File: src/rtl/instr_fetch_if.sv
// ---------------------------------------------------------------------------
// instr_fetch_if
// Bundles the decoder handshake, the memory-controller read channel and the
// commit-side redirect into one interface for the instruction fetch unit.
//
// Signals:
//   stall_RS    decoder/RS cannot accept an instruction this cycle
//   IF_success  instr/pc_out hold a valid instruction for the decoder
//   instr       instruction word
//   pc_out      PC of the instruction on instr
//   mem_req     word read request to the memory controller
//   mem_addr    word-aligned read address
//   mem_done    one-cycle pulse, mem_data valid for the outstanding request
//   mem_data    returned word
//   jump_en     redirect request (one-cycle pulse)
//   jump_pc     word-aligned redirect target
//
// Modports:
//   master  the fetch unit side
//   slave   the environment side (decoder, memory controller, commit)
// ---------------------------------------------------------------------------
interface instr_fetch_if;
  logic        stall_RS;
  logic        IF_success;
  logic [31:0] instr;
  logic [31:0] pc_out;
  logic        mem_req;
  logic [31:0] mem_addr;
  logic        mem_done;
  logic [31:0] mem_data;
  logic        jump_en;
  logic [31:0] jump_pc;

  modport master (
    input  stall_RS,
    input  mem_done,
    input  mem_data,
    input  jump_en,
    input  jump_pc,
    output IF_success,
    output instr,
    output pc_out,
    output mem_req,
    output mem_addr
  );

  modport slave (
    output stall_RS,
    output mem_done,
    output mem_data,
    output jump_en,
    output jump_pc,
    input  IF_success,
    input  instr,
    input  pc_out,
    input  mem_req,
    input  mem_addr
  );
endinterface

File: src/rtl/instr_fetch.sv
// ---------------------------------------------------------------------------
// instr_fetch
// Instruction fetch front end. Owns the PC, issues one word read at a time to
// the memory controller and holds one instruction for the decoder until it is
// accepted. No branch prediction: the next PC is always PC+4 unless the commit
// side redirects with jump_en.
//
// Optional feature macro: ICACHE_EN
//   Defined   - a direct-mapped instruction cache of ICACHE_LINES words is
//               consulted in IDLE; hits skip the memory request.
//   Undefined - every fetch goes to memory.
//
// Ports:
//   clk   system clock, all state changes on the rising edge
//   rst   asynchronous active-low reset
//   rdy   global ready; when low every register holds its value
//   bus   instr_fetch_if.master (decoder handshake, memory read channel,
//         redirect)
//
// Parameters:
//   RESET_PC      PC loaded on reset
//   ICACHE_LINES  number of cache lines (power of 2), used with ICACHE_EN
// ---------------------------------------------------------------------------
module instr_fetch #(
  parameter logic [31:0] RESET_PC     = 32'h0,
  parameter int          ICACHE_LINES = 16
) (
  input  logic          clk,
  input  logic          rst,
  input  logic          rdy,
  instr_fetch_if.master bus
);

  typedef enum logic [1:0] {
    IDLE = 2'd0,
    WAIT = 2'd1,
    HOLD = 2'd2,
    DROP = 2'd3
  } state_t;

  state_t      state_q,      state_d;
  logic [31:0] pc_q,         pc_d;
  logic        if_success_q, if_success_d;
  logic [31:0] instr_q,      instr_d;
  logic [31:0] pc_out_q,     pc_out_d;
  logic        mem_req_q,    mem_req_d;
  logic [31:0] mem_addr_q,   mem_addr_d;

  // Cache lookup result for the current PC (always a miss without the cache).
  logic        hit_s;
  logic [31:0] cache_rdata_s;

`ifdef ICACHE_EN
  localparam int IDX_W = $clog2(ICACHE_LINES);
  localparam int TAG_W = 30 - IDX_W;

  logic [31:0]             cache_data_q  [ICACHE_LINES];
  logic [TAG_W-1:0]        cache_tag_q   [ICACHE_LINES];
  logic [ICACHE_LINES-1:0] cache_valid_q;

  logic [IDX_W-1:0] rd_idx_s;
  logic [TAG_W-1:0] rd_tag_s;
  logic [IDX_W-1:0] wr_idx_s;
  logic [TAG_W-1:0] wr_tag_s;
  logic             fill_s;

  assign rd_idx_s = pc_q[IDX_W+1:2];
  assign rd_tag_s = pc_q[31:IDX_W+2];
  // Fills are keyed by the address actually requested, not by pc_q, because a
  // jump in DROP has already moved pc_q to the new target.
  assign wr_idx_s = mem_addr_q[IDX_W+1:2];
  assign wr_tag_s = mem_addr_q[31:IDX_W+2];
  // Stale DROP data is still correct for its own address, so it fills too.
  assign fill_s   = bus.mem_done && ((state_q == WAIT) || (state_q == DROP));

  assign hit_s         = cache_valid_q[rd_idx_s] && (cache_tag_q[rd_idx_s] == rd_tag_s);
  assign cache_rdata_s = cache_data_q[rd_idx_s];

  // Valid bits: cleared only by reset, set on every fill.
  always_ff @(posedge clk or negedge rst) begin
    if (!rst) begin
      cache_valid_q <= '0;
    end else if (rdy && fill_s) begin
      cache_valid_q[wr_idx_s] <= 1'b1;
    end else begin
      cache_valid_q <= cache_valid_q;
    end
  end

  // Data and tag storage; contents are qualified by the valid bits.
  always_ff @(posedge clk) begin
    if (rdy && fill_s) begin
      cache_data_q[wr_idx_s] <= bus.mem_data;
      cache_tag_q[wr_idx_s]  <= wr_tag_s;
    end
  end
`else
  assign hit_s         = 1'b0;
  assign cache_rdata_s = 32'h0;
`endif

  // Next-state and next-output logic of the fetch FSM.
  always_comb begin
    state_d      = state_q;
    pc_d         = pc_q;
    if_success_d = if_success_q;
    instr_d      = instr_q;
    pc_out_d     = pc_out_q;
    mem_req_d    = mem_req_q;
    mem_addr_d   = mem_addr_q;

    case (state_q)
      IDLE: begin
        if (bus.jump_en) begin
          pc_d         = bus.jump_pc;
          if_success_d = 1'b0;
        end else if (hit_s) begin
          instr_d      = cache_rdata_s;
          pc_out_d     = pc_q;
          if_success_d = 1'b1;
          state_d      = HOLD;
        end else begin
          mem_req_d  = 1'b1;
          mem_addr_d = pc_q;
          state_d    = WAIT;
        end
      end

      WAIT: begin
        if (bus.mem_done) begin
          mem_req_d = 1'b0;
          if (bus.jump_en) begin
            // Data arrives together with the redirect: it is stale, drop it.
            pc_d         = bus.jump_pc;
            if_success_d = 1'b0;
            state_d      = IDLE;
          end else begin
            instr_d      = bus.mem_data;
            pc_out_d     = pc_q;
            if_success_d = 1'b1;
            state_d      = HOLD;
          end
        end else if (bus.jump_en) begin
          // Requests cannot be aborted; wait for the data and discard it.
          pc_d    = bus.jump_pc;
          state_d = DROP;
        end else begin
          state_d = WAIT;
        end
      end

      HOLD: begin
        // A redirect wins over a handoff on the same edge.
        if (bus.jump_en) begin
          pc_d         = bus.jump_pc;
          if_success_d = 1'b0;
          state_d      = IDLE;
        end else if (!bus.stall_RS) begin
          if_success_d = 1'b0;
          pc_d         = pc_q + 32'd4;
          state_d      = IDLE;
        end else begin
          state_d = HOLD;
        end
      end

      DROP: begin
        if (bus.jump_en) begin
          pc_d = bus.jump_pc;
        end else begin
          pc_d = pc_q;
        end
        if (bus.mem_done) begin
          mem_req_d = 1'b0;
          state_d   = IDLE;
        end else begin
          state_d = DROP;
        end
      end

      default: begin
        state_d      = IDLE;
        if_success_d = 1'b0;
        mem_req_d    = 1'b0;
      end
    endcase
  end

  // FSM state and all registered outputs; frozen while rdy is low.
  always_ff @(posedge clk or negedge rst) begin
    if (!rst) begin
      state_q      <= IDLE;
      pc_q         <= RESET_PC;
      if_success_q <= 1'b0;
      instr_q      <= 32'h0;
      pc_out_q     <= 32'h0;
      mem_req_q    <= 1'b0;
      mem_addr_q   <= 32'h0;
    end else if (rdy) begin
      state_q      <= state_d;
      pc_q         <= pc_d;
      if_success_q <= if_success_d;
      instr_q      <= instr_d;
      pc_out_q     <= pc_out_d;
      mem_req_q    <= mem_req_d;
      mem_addr_q   <= mem_addr_d;
    end else begin
      state_q      <= state_q;
      pc_q         <= pc_q;
      if_success_q <= if_success_q;
      instr_q      <= instr_q;
      pc_out_q     <= pc_out_q;
      mem_req_q    <= mem_req_q;
      mem_addr_q   <= mem_addr_q;
    end
  end

  assign bus.IF_success = if_success_q;
  assign bus.instr      = instr_q;
  assign bus.pc_out     = pc_out_q;
  assign bus.mem_req    = mem_req_q;
  assign bus.mem_addr   = mem_addr_q;

endmodule
File: src/flat_wrapper.sv
// flat-port wrapper written by rule: the top's interface ports become plain ports
module instr_fetch_flat 
#(
  parameter logic [31:0] RESET_PC     = 32'h0,
  parameter int          ICACHE_LINES = 16
)
  (clk, rst, rdy, bus_stall_RS, bus_mem_done, bus_mem_data, bus_jump_en, bus_jump_pc, bus_IF_success, bus_instr, bus_pc_out, bus_mem_req, bus_mem_addr);
  instr_fetch_if bus_i ();
  input  logic clk;
  input  logic rst;
  input  logic rdy;
  input wire logic [$bits(bus_i.stall_RS)-1:0] bus_stall_RS;
  input wire logic [$bits(bus_i.mem_done)-1:0] bus_mem_done;
  input wire logic [$bits(bus_i.mem_data)-1:0] bus_mem_data;
  input wire logic [$bits(bus_i.jump_en)-1:0] bus_jump_en;
  input wire logic [$bits(bus_i.jump_pc)-1:0] bus_jump_pc;
  output wire logic [$bits(bus_i.IF_success)-1:0] bus_IF_success;
  output wire logic [$bits(bus_i.instr)-1:0] bus_instr;
  output wire logic [$bits(bus_i.pc_out)-1:0] bus_pc_out;
  output wire logic [$bits(bus_i.mem_req)-1:0] bus_mem_req;
  output wire logic [$bits(bus_i.mem_addr)-1:0] bus_mem_addr;
  assign bus_i.stall_RS = bus_stall_RS;
  assign bus_i.mem_done = bus_mem_done;
  assign bus_i.mem_data = bus_mem_data;
  assign bus_i.jump_en = bus_jump_en;
  assign bus_i.jump_pc = bus_jump_pc;
  assign bus_IF_success = bus_i.IF_success;
  assign bus_instr = bus_i.instr;
  assign bus_pc_out = bus_i.pc_out;
  assign bus_mem_req = bus_i.mem_req;
  assign bus_mem_addr = bus_i.mem_addr;
  instr_fetch #(.RESET_PC(RESET_PC), .ICACHE_LINES(ICACHE_LINES)) u_core (.clk(clk), .rst(rst), .rdy(rdy), .bus(bus_i));
endmodule
File: config.mk
export PLATFORM = ihp-sg13g2
export DESIGN_NAME = instr_fetch_flat
export DESIGN_NICKNAME = d
export VERILOG_FILES = /design/src/rtl/instr_fetch_if.sv /design/src/rtl/instr_fetch.sv /design/src/flat_wrapper.sv
export SDC_FILE = /design/constraint.sdc
export NUM_CORES = 1
export LEC_CHECK = 0
export BUFFER_PORTS_ARGS = -buffer_cell sg13g2_buf_2
export CAP_MARGIN = 20
export CORE_ASPECT_RATIO = 1.4
export CORE_MARGIN = 24
export CORE_UTILIZATION = 53
export CTS_CLUSTER_SIZE = 7
export DETAILED_ROUTE_END_ITERATION = 10
export PLACE_DENSITY = 0.84
export SLEW_MARGIN = 20
export SYNTH_ARGS = -nofsm -noshare
export SYNTH_HDL_FRONTEND = slang
export SYNTH_SLANG_ARGS = --single-unit
File: constraint.sdc
create_clock -name clk -period 1.6 [get_ports clk]
set_clock_uncertainty 0.05 [all_clocks]
set_input_delay 0.16 -clock clk [delete_from_list [all_inputs] [get_ports clk]]
set_output_delay 0.16 -clock clk [all_outputs]
set_load 0.01 [all_outputs]
==> results of run 1 <==
area by class of cell:
cell class,instances,area share
clock buffers,49,0.1013
flip-flops and latches,132,0.4354
repair buffers,292,0.1990
clock inverters,4,0.001466
multi-input cells,301,0.2553
inverters,20,0.007453
final timing paths:
path / depth (start not counted) / slack, ns / startpoint / to
min in group clk: 3 / 0.02 / bus_jump_pc[25] / u_core.pc_q[25]
max: 6 / 0.10 / u_core.pc_q[16] / u_core.pc_q[28]
min: 1 / 0.01 / rst / u_core.bus.instr[29]
max reg2reg: 6 / 0.10 / u_core.pc_q[16] / u_core.pc_q[28]
max in group asynchronous: 3 / 0.92 / rst / u_core.pc_q[5]
min reg2reg: 1 / 0.26 / u_core.bus.mem_addr[21] / u_core.bus.mem_addr[21]
sequential cells by signal, indices dropped and copies added, names as in the netlist:
register               cells
u_core.bus.IF_success      1
u_core.bus.mem_addr       32
u_core.bus.instr          32
u_core.state_q             2
u_core.bus.mem_req         1
u_core.pc_q               32
u_core.bus.pc_out         32
kinds of logic after synthesis:
logic type / count (synthesis)
mux: 100
flops: 132
simple gates: 123
compound gates: 78
buf+inv: 61
synth_stat cells, types with 2 or more instances:
master / count
o21ai_1: 32
and4_1: 6
nor4_2: 4
a221oi_1: 9
mux2_1: 99
a21o_1: 7
or2_1: 3
nor2b_1: 2
nand4_1: 7
dfrbpq_1: 132
buf_2: 17
buf_4: 10
a22oi_1: 9
nor3_1: 17
nor2_1: 30
buf_1: 11
and3_1: 4
nor4_1: 9
and2_1: 7
buf_8: 3
inv_1: 19
a21oi_1: 20
nand2b_1: 6
nand2_1: 15
nand3_1: 11
stage by stage:
stage	instances	instance area (µm²)	power [mW]	worst slack, ns	hold slack [ns]
2_1_floorplan	494	10820	8.205	0.3374	0.2070
3_3_place_gp	690	12420	9.542	0.1524	0.2574
3_5_place_dp	690	12420	9.681	0.09981	0.2589
4_1_cts	798	14850	14.02	0.09143	0.002632
5_1_grt	798	14850	14.68	0.02579	0.005018
6_report	798	14850	14.19	0.1041	0.01072
where the power goes:
| part | switching (mW) | total (mW) | internal, mW |
|---|---|---|---|
| logic | 1.47 | 2.99 | 1.52 |
| clock network | 1.28 | 4.24 | 2.97 |
| registers | 0.667 | 6.96 | 6.29 |
critical path, stage by stage, from the launching register on:
cell and delay [ns]:
dfrbpq_1 0.24, nand3_1 0.21, or2_1 0.22, buf_1 0.17
nor4_1 0.24, a21o_1 0.17, a21o_1 0.08
layer usage:
| metal | vias to the layer above | part of all wire |
|---|---|---|
| Metal3 | 220 | 0.40 |
| Metal5 | - | 0.00083 |
| Metal2 | 2580 | 0.55 |
| Metal1 | 2485 | - |
| Metal4 | 4 | 0.049 |
what timing repair did:
item / 4_1_cts / 5_1_grt
endpoints found under the hold margin: 55 / 0
resized for setup: 0 / 2
hold buffers: 55 / 0
endpoints found under the setup margin: 0 / 3
==> results.yml, run 1 <==
synth:
  mappedNetlistNets: 564
  synth_xor_area_frac: 0
  ys_seq_elements: 132
  synth_comb_area_leader: "multiplexers"
  ys_seq_area_frac: 0.5978
  synthDistinctLibCells: 30
  synth_top_area_share: 0.5978
  synth_area_um2: 10820
  avgSynthCellArea_um2: 21.90
  ys_warn_count: 1
  synth_ff_type: "dfrbpq_1"
  yosys.area.top_type: "dfrbpq_1"
  synth_simple_gate_area_frac: 0.1082
  synth.area.top_cells: "dfrbpq_1 60%, mux2_1 17%, o21ai_1 2.7%"
  synth-compound-area-share: 0.07427
  syn_inst: 494
  muxShareOfSynthArea: 0.1679
placed_design:
  routabilityCongestion: 0.6239
  place.port_buffers: 167
  dp_hpwl_um: 20150
pwr:
  cellPowerDensity_nw_per_um2: 955.5
  vdd_drop_max_uv: 14060
  p_leak_nw: 478.3
run:
  max_cap_violations: 0
finish:
  fillers: 743
  mostFrequentLayoutCells: "173 x buf_2, 132 x dfrbpq_1, 99 x mux2_1, 62 x buf_1, 55 x dlygate4sd3_1"
  num-nets-final: 866
  area_growth_pct: 37.29
  num_antenna_cells: 0
  multi_input_area_um2: 3792
  ff_latch_area_um2: 6467
  final_common_cell: "buf_2"
  final_util: 0.7411
  drive_gt1_frac: 0.2920
critical_path:
  crit_fanout: 7
  start_kind: "flop"
  cp_data_arrival_time_ns: 1.69
  critical_path.endpoint_type: "flop"
  crit_required_ns: 1.80
  critPathKind: "reg -> reg"
die:
  die_area_um2: 36620
  n_tap_cell: 0
  initial_core_util: 0.5398
  die_h_um: 217.0
  core_um2: 20040
  io_pins: 168
  die_w_um: 168.7
  num_rows: 44
sta:
  tightestPinTransition_ns: 0.3241
  grt_setup_unrepaired: "false"
  fmax_mhz: 668.5
  setup_viol: 0
  fin_tns_setup_ns: 0
  fin_crit_sh: 0.9350
  finalHoldViolations: 0
  timing.final.max_slew_violations: 0
  min_period_ns: 1.496
  drv_fanout: 1
  slew_headroom: 0.8708
grt:
  metal2_usage: 0.2933
  grt-busiest-layer: "Metal2"
  antenna_found_initial: 0
  gr-total-overflow: 0
  globalRoutemetal4Util: 0.006395
  grt_max_degree: 17
  grt_usage: 0.1102
  metal3_usage: 0.1564
  grt_pass1_wl_um: 44290
  grt_pass1_vias: 5403
status:
  violations: "max-fanout violations"
  status: "finished with violations"
route:
  vias: 5289
  routed_wl_um: 30180
  detail-route-antenna-nets: 0
  vias_per_cell: 6.628
  wl_per_cell_um: 37.82
  drt_iter0_drc: 333
  wl_metal2_um: 16470
  wl_metal3_um: 12220
  first_pass_iters: 5
  drcViolationCount: 0
  metal4_length_um: 1474
min_path:
  hp-class: "in -> async"
clock_tree:
  clkSinkCount: 132
  post-cts-setup-buffers: 0
  cts-buffers-inserted: 49
  cts-root-buf: "buf_8"
  clk_pin_slew_ns: 0.03
  cts_max_level: 5
  cts_tree: "done"
  cts.path.max_buffers: 3
  clk_latency_ns: 0.37
No activity file was read; power rests on OpenSTA's default activity.
==> run 2, diff against run 1 <==
BUFFER_PORTS_ARGS = not set   (was -buffer_cell sg13g2_buf_2)
CORE_MARGIN = not set   (was 24)
CORE_UTILIZATION = 55   (was 53)
DONT_BUFFER_PORTS = 1   (was not set)
PLACE_DENSITY = 0.8   (was 0.84)
clock period = 1.23 ns   (was 1.6 ns; I/O delays follow)
==> run 2 against run 1 <==
The run ends with max-fanout violations, negative setup slack unresolved. Maximum frequency is 14% higher. Combinational power is 13% lower. Critical path depth is 2 higher. Largest power group unchanged. Critical path type unchanged. Die area is 16% lower. Critical endpoint is now u_core.pc_q[16].
==> results.yml, run 2 (synthesis gave the netlist of run 1 again) <==
status:
  status: "finished with violations"
  violations: "max-fanout violations, negative setup slack"
clock_tree:
  clkSinkCount: 132
  clk_latency_ns: 0.36
  cts_tree: "done"
  cts_max_level: 5
  cts.path.max_buffers: 3
  cts-root-buf: "buf_8"
  clk_pin_slew_ns: 0.02
  cts-buffers-inserted: 49
route:
  wl_per_cell_um: 37.97
  routed_wl_um: 26280
  drcViolationCount: 0
  vias: 4844
  drt_iter0_drc: 373
  vias_per_cell: 7.000
  first_pass_iters: 4
  detail-route-antenna-nets: 0
sta:
  fmax_mhz: 761.7
  grt_setup_unrepaired: "true"
  drv_fanout: 6
  finalHoldViolations: 0
  fin_crit_sh: 1.067
  setup_viol: 8
  setup_ws_ns: -0.08278
  min_period_ns: 1.313
  tightestPinTransition_ns: 0.6515
  timing.final.max_slew_violations: 0
  slew_headroom: 0.7402
critical_path:
  crit_required_ns: 1.40
  start_kind: "flop"
  critical_path.endpoint_type: "flop"
  cp_data_arrival_time_ns: 1.48
  ff2ff_path_depth: 8
  critPathKind: "reg -> reg"
  r2r_end: "u_core.pc_q[16]"
  rr_startpoint: "u_core.pc_q[12]"
  reg2reg_slack_ns: -0.08
  crit_fanout: 7
grt:
  grt_pass1_vias: 4778
  gr-total-overflow: 0
  grt_max_degree: 133
  antenna_found_initial: 0
  grt_pass1_wl_um: 37850
  grt_usage: 0.1105
pwr:
  p_int_mw: 13.53
  vdd_drop_max_uv: 14880
  p_leak_nw: 457.1
  switching_share: 0.2270
  cellPowerDensity_nw_per_um2: 1207
  switchingPower_mw: 3.974
  pwr-share-clk: 0.312
  seqPwrFrac: 0.540
  combinationalPowerShare: 0.148
min_path:
  min_delay_path_depth: 4
  min_from: "bus_jump_en"
  hold-path-endpoint: "u_core.pc_q[22]"
  hp-class: "in -> reg"
finish:
  final_common_cell: "dfrbpq_1"
  area_growth_pct: 34.07
  fin_area_um2: 14500
  fin_cells: 692
  final_util: 0.7556
  mostFrequentLayoutCells: "129 x dfrbpq_1, 99 x mux2_1, 79 x dlygate4sd3_1, 70 x buf_1, 46 x buf_8"
  num_antenna_cells: 0
  num-nets-final: 760
  drive_gt1_frac: 0.1705
placed_design:
  dp_hpwl_um: 16630
  placed_area_um2: 11230
  routabilityCongestion: 0.5247
  dpl.cell_count: 534
  place.port_buffers: 0
run:
  max_cap_violations: 0
die:
  initial_core_util: 0.5636
  io_pins: 168
  core_um2: 19190
  die_area_um2: 30850
  die_w_um: 153.5
  num_rows: 43
  n_tap_cell: 0
  die_h_um: 200.9
## run 2: cell types whose count changed in the layout (fill, tap and decap cells not counted), sizes merged
cell	before	now
buf	286	156
dlygate4sd3	55	79
## run 2: worst max-delay path, cell delays in order (launching register included)
cell	delay, ns
dfrbpq_1	0.18
and4_1	0.20
buf_2	0.10
nand4_1	0.12
buf_4	0.12
buf_1	0.07
nor3_2	0.10
nor3_2	0.06
nor4_2	0.15
## run 2: repair_timing
item | in CTS | in global routing
gates resized for setup | 5 | 30
endpoints found under the hold margin | 178 | 51
gates cloned | 0 | 0
pin swaps | 7 | 31
hold buffers | 75 | 6
setup endpoints to repair | 10 | 67
setup buffers | 7 | 18
## run 2: per-stage QoR
| step | total power [mW] | setup slack [ns] | hold slack, ns | TNS, ns |
|---|---|---|---|---|
| final | 17.51 | -0.08278 | 0.03254 | -0.3622 |
| after global routing | 18.13 | -0.1345 | 0.03398 | -1.247 |
| after CTS | 17.25 | -0.02071 | -0.1203 | -0.03223 |
| after detailed placement | 11.58 | -0.07769 | 0.1751 | -0.2379 |
| after global placement | 11.45 | -0.01400 | 0.1741 | -0.01400 |
| after floorplan | 10.68 | -0.01155 | 0.1700 | -0.01155 |
## run 2: layout make-up
| class | count | area, µm² |
|---|---|---|
| repair buffers | 186 | 2464 |
| clock buffers | 49 | 1504 |
| fillers | 654 | 4690 |
| multi-input cells | 301 | 3928 |
| inverters | 20 | 112.5 |
| flip-flops and latches | 132 | 6472 |
| clock inverters | 4 | 21.77 |
## run 2: how the worst max path moves through the flow
stage,startpoint,end,cells past startpoint,slack [ns]
2_1_floorplan,u_core.pc_q[3],u_core.pc_q[28],8,-0.01
3_3_place_gp,u_core.pc_q[3],u_core.pc_q[29],5,-0.01
4_1_cts,u_core.pc_q[9],u_core.pc_q[29],6,-0.02
3_5_place_dp,u_core.pc_q[3],u_core.pc_q[29],5,-0.08
5_1_grt,u_core.pc_q[5],u_core.pc_q[27],6,-0.13
6_report,u_core.pc_q[12],u_core.pc_q[16],8,-0.08
## run 2: per-layer routing
layer	GRT usage	wire length [µm]
Metal5	0	19
Metal2	0.3032	14210
Metal4	0.007999	1428
Metal3	0.1520	10620
## run 2: power by group through the flow
| stage | sequential [mW] | clock (mW) | combinational, mW |
|---|---|---|---|
| 2_1_floorplan | 9.05 | 0 | 1.63 |
| 3_3_place_gp | 9.43 | 0 | 2.02 |
| 3_5_place_dp | 9.47 | 0 | 2.11 |
| 4_1_cts | 9.47 | 5.44 | 2.34 |
| 5_1_grt | 9.64 | 5.69 | 2.81 |
| 6_report | 9.46 | 5.46 | 2.59 |
==> run 3, diff against run 2 <==
HOLD_SLACK_MARGIN = 0.08   (was not set)
==> run 3 against run 2 <==
The flow finishes with violations (negative hold slack, max-fanout violations, negative setup slack). Maximum frequency shrank 4.8%. Global-route usage grew 0.18 points. Sequential share of layout area grew 0.052 points. Non-clock buffer count grew 1. Final cell count grew 0.14%. Sequential cell count is the same. Worst hold slack lost 0.20 ns. Sequential power is essentially flat. Critical path depth shrank 1. Wire length grew 0.54%. Register-to-register slack lost 0.07 ns. Largest cell class unchanged.
==> results.yml, run 3 (synthesis gave the netlist of run 1 again) <==
status:
  status: "finished with violations"
  violations: "negative hold slack, max-fanout violations, negative setup slack"
route:
  first_pass_iters: 4
  drt_iter0_drc: 367
  vias_per_cell: 7.111
  detail-route-antenna-nets: 0
  drcViolationCount: 0
  vias: 4928
  wl_per_cell_um: 38.12
  routed_wl_um: 26420
placed_design:
  place.port_buffers: 0
  dp_hpwl_um: 16630
  placed_area_um2: 11230
  routabilityCongestion: 0.5247
  dpl.cell_count: 534
grt:
  grt_pass1_wl_um: 38420
  gr-total-overflow: 0
  grt_pass1_vias: 4818
  grt_max_degree: 133
  antenna_found_initial: 0
  grt_usage: 0.1123
finish:
  area_growth_pct: 33.95
  num_antenna_cells: 0
  fin_area_um2: 14490
  mostFrequentLayoutCells: "128 x dfrbpq_1, 99 x mux2_1, 83 x dlygate4sd3_1, 67 x buf_1, 47 x buf_8"
  num-nets-final: 761
  fin_cells: 693
  drive_gt1_frac: 0.1717
  final_common_cell: "dfrbpq_1"
critical_path:
  crit_required_ns: 1.38
  slowest_delay_ns: 0.20
  crit_fanout: 8
  critPathKind: "reg -> reg"
  critical_path.endpoint_type: "flop"
  path_cells: "and4_1 > nand4_1 > buf_4 > buf_1 > nor3_2 > o21ai_1 > a221oi_1"
  reg2reg_slack_ns: -0.15
  worst_path_max_delay_cell: "and4_1"
  start_kind: "flop"
  cp_data_arrival_time_ns: 1.53
clock_tree:
  cts_max_level: 5
  cts-root-buf: "buf_8"
  clk_pin_slew_ns: 0.02
  hold_buffers: 83
  cts_tree: "done"
  clkSinkCount: 132
  cts.path.max_buffers: 3
  cts-buffers-inserted: 49
  clk_latency_ns: 0.36
sta:
  drv_fanout: 1
  tightestPinTransition_ns: 0.2249
  setup_viol: 11
  slew_headroom: 0.9103
  min_period_ns: 1.379
  grt_setup_unrepaired: "true"
  fin_crit_sh: 1.121
  hold_ws_ns: -0.1694
  setup_ws_ns: -0.1493
  timing.final.max_slew_violations: 0
  fin_tns_setup_ns: -0.5586
  fmax_mhz: 725.0
  finalHoldViolations: 132
pwr:
  cellPowerDensity_nw_per_um2: 1206
  vdd_drop_max_uv: 14910
  p_leak_nw: 459.3
  power_mw: 17.47
die:
  num_rows: 43
  initial_core_util: 0.5636
  n_tap_cell: 0
  die_w_um: 153.5
  die_h_um: 200.9
  core_um2: 19190
  io_pins: 168
  die_area_um2: 30850
min_path:
  hp-class: "in -> async"
run:
  max_cap_violations: 0
-- run 3: layout make-up --
class                           count  area (µm²)
Timing Repair Buffer              187        2449
Clock buffer                       49        1504
Inverter                           20       112.5
Clock inverter                      4       21.77
Sequential cell                   132        6474
Multi-Input combinational cell    301        3928
Fill cell                         647        4703
-- run 3: path summary, 6_finish.rpt --
check,startpoint,endpoint,depth (start not counted)
min in group clk,bus_jump_en,u_core.pc_q[28],4
setup / recovery,u_core.pc_q[5],u_core.pc_q[27],7
hold / removal,rst,u_core.bus.mem_addr[29],0
hold reg to reg,u_core.pc_q[8],u_core.pc_q[8],2
max in group asynchronous,rst,u_core.bus.pc_out[6],0
setup reg to reg,u_core.pc_q[5],u_core.pc_q[27],7
-- run 3: critical path: cells and delay by family, from the launching register on --
kind / cells / cell delay (ns)
and+or+nand+nor: 3 / 0.47
AOI/OAI and AO/OA: 2 / 0.30
buffers and inverters: 2 / 0.22
DFF: 1 / 0.19
-- run 3: where the power goes --
part           internal, mW  total (mW)  switching (mW)
logic                  1.48        2.55            1.08
registers              8.21        9.46            1.26
clock network          3.86        5.45            1.60
-- run 3: stage by stage --
stage | worst slack, ns | util
2_1_floorplan | -0.01155 | -
6_report | -0.1493 | 0.7550
3_5_place_dp | -0.07769 | 0.5852
3_3_place_gp | -0.01400 | 0.5852
4_1_cts | -0.02071 | 0.7399
5_1_grt | -0.2240 | 0.7550
-- run 3: timing repair --
item                                   4_1_cts  5_1_grt
pin swaps                                    7       31
endpoints found under the hold margin      200      132
gates resized for setup                      5       34
setup buffers                                7       17
setup endpoints to repair                   10       67
-- run 3: metal layers --
layer	global-route usage	vias up	wire length [µm]
Metal1	-	2273	-
Metal3	0.1535	273	10580
Metal4	0.009357	4	1723
Metal5	0	-	18
Metal2	0.3082	2378	14090
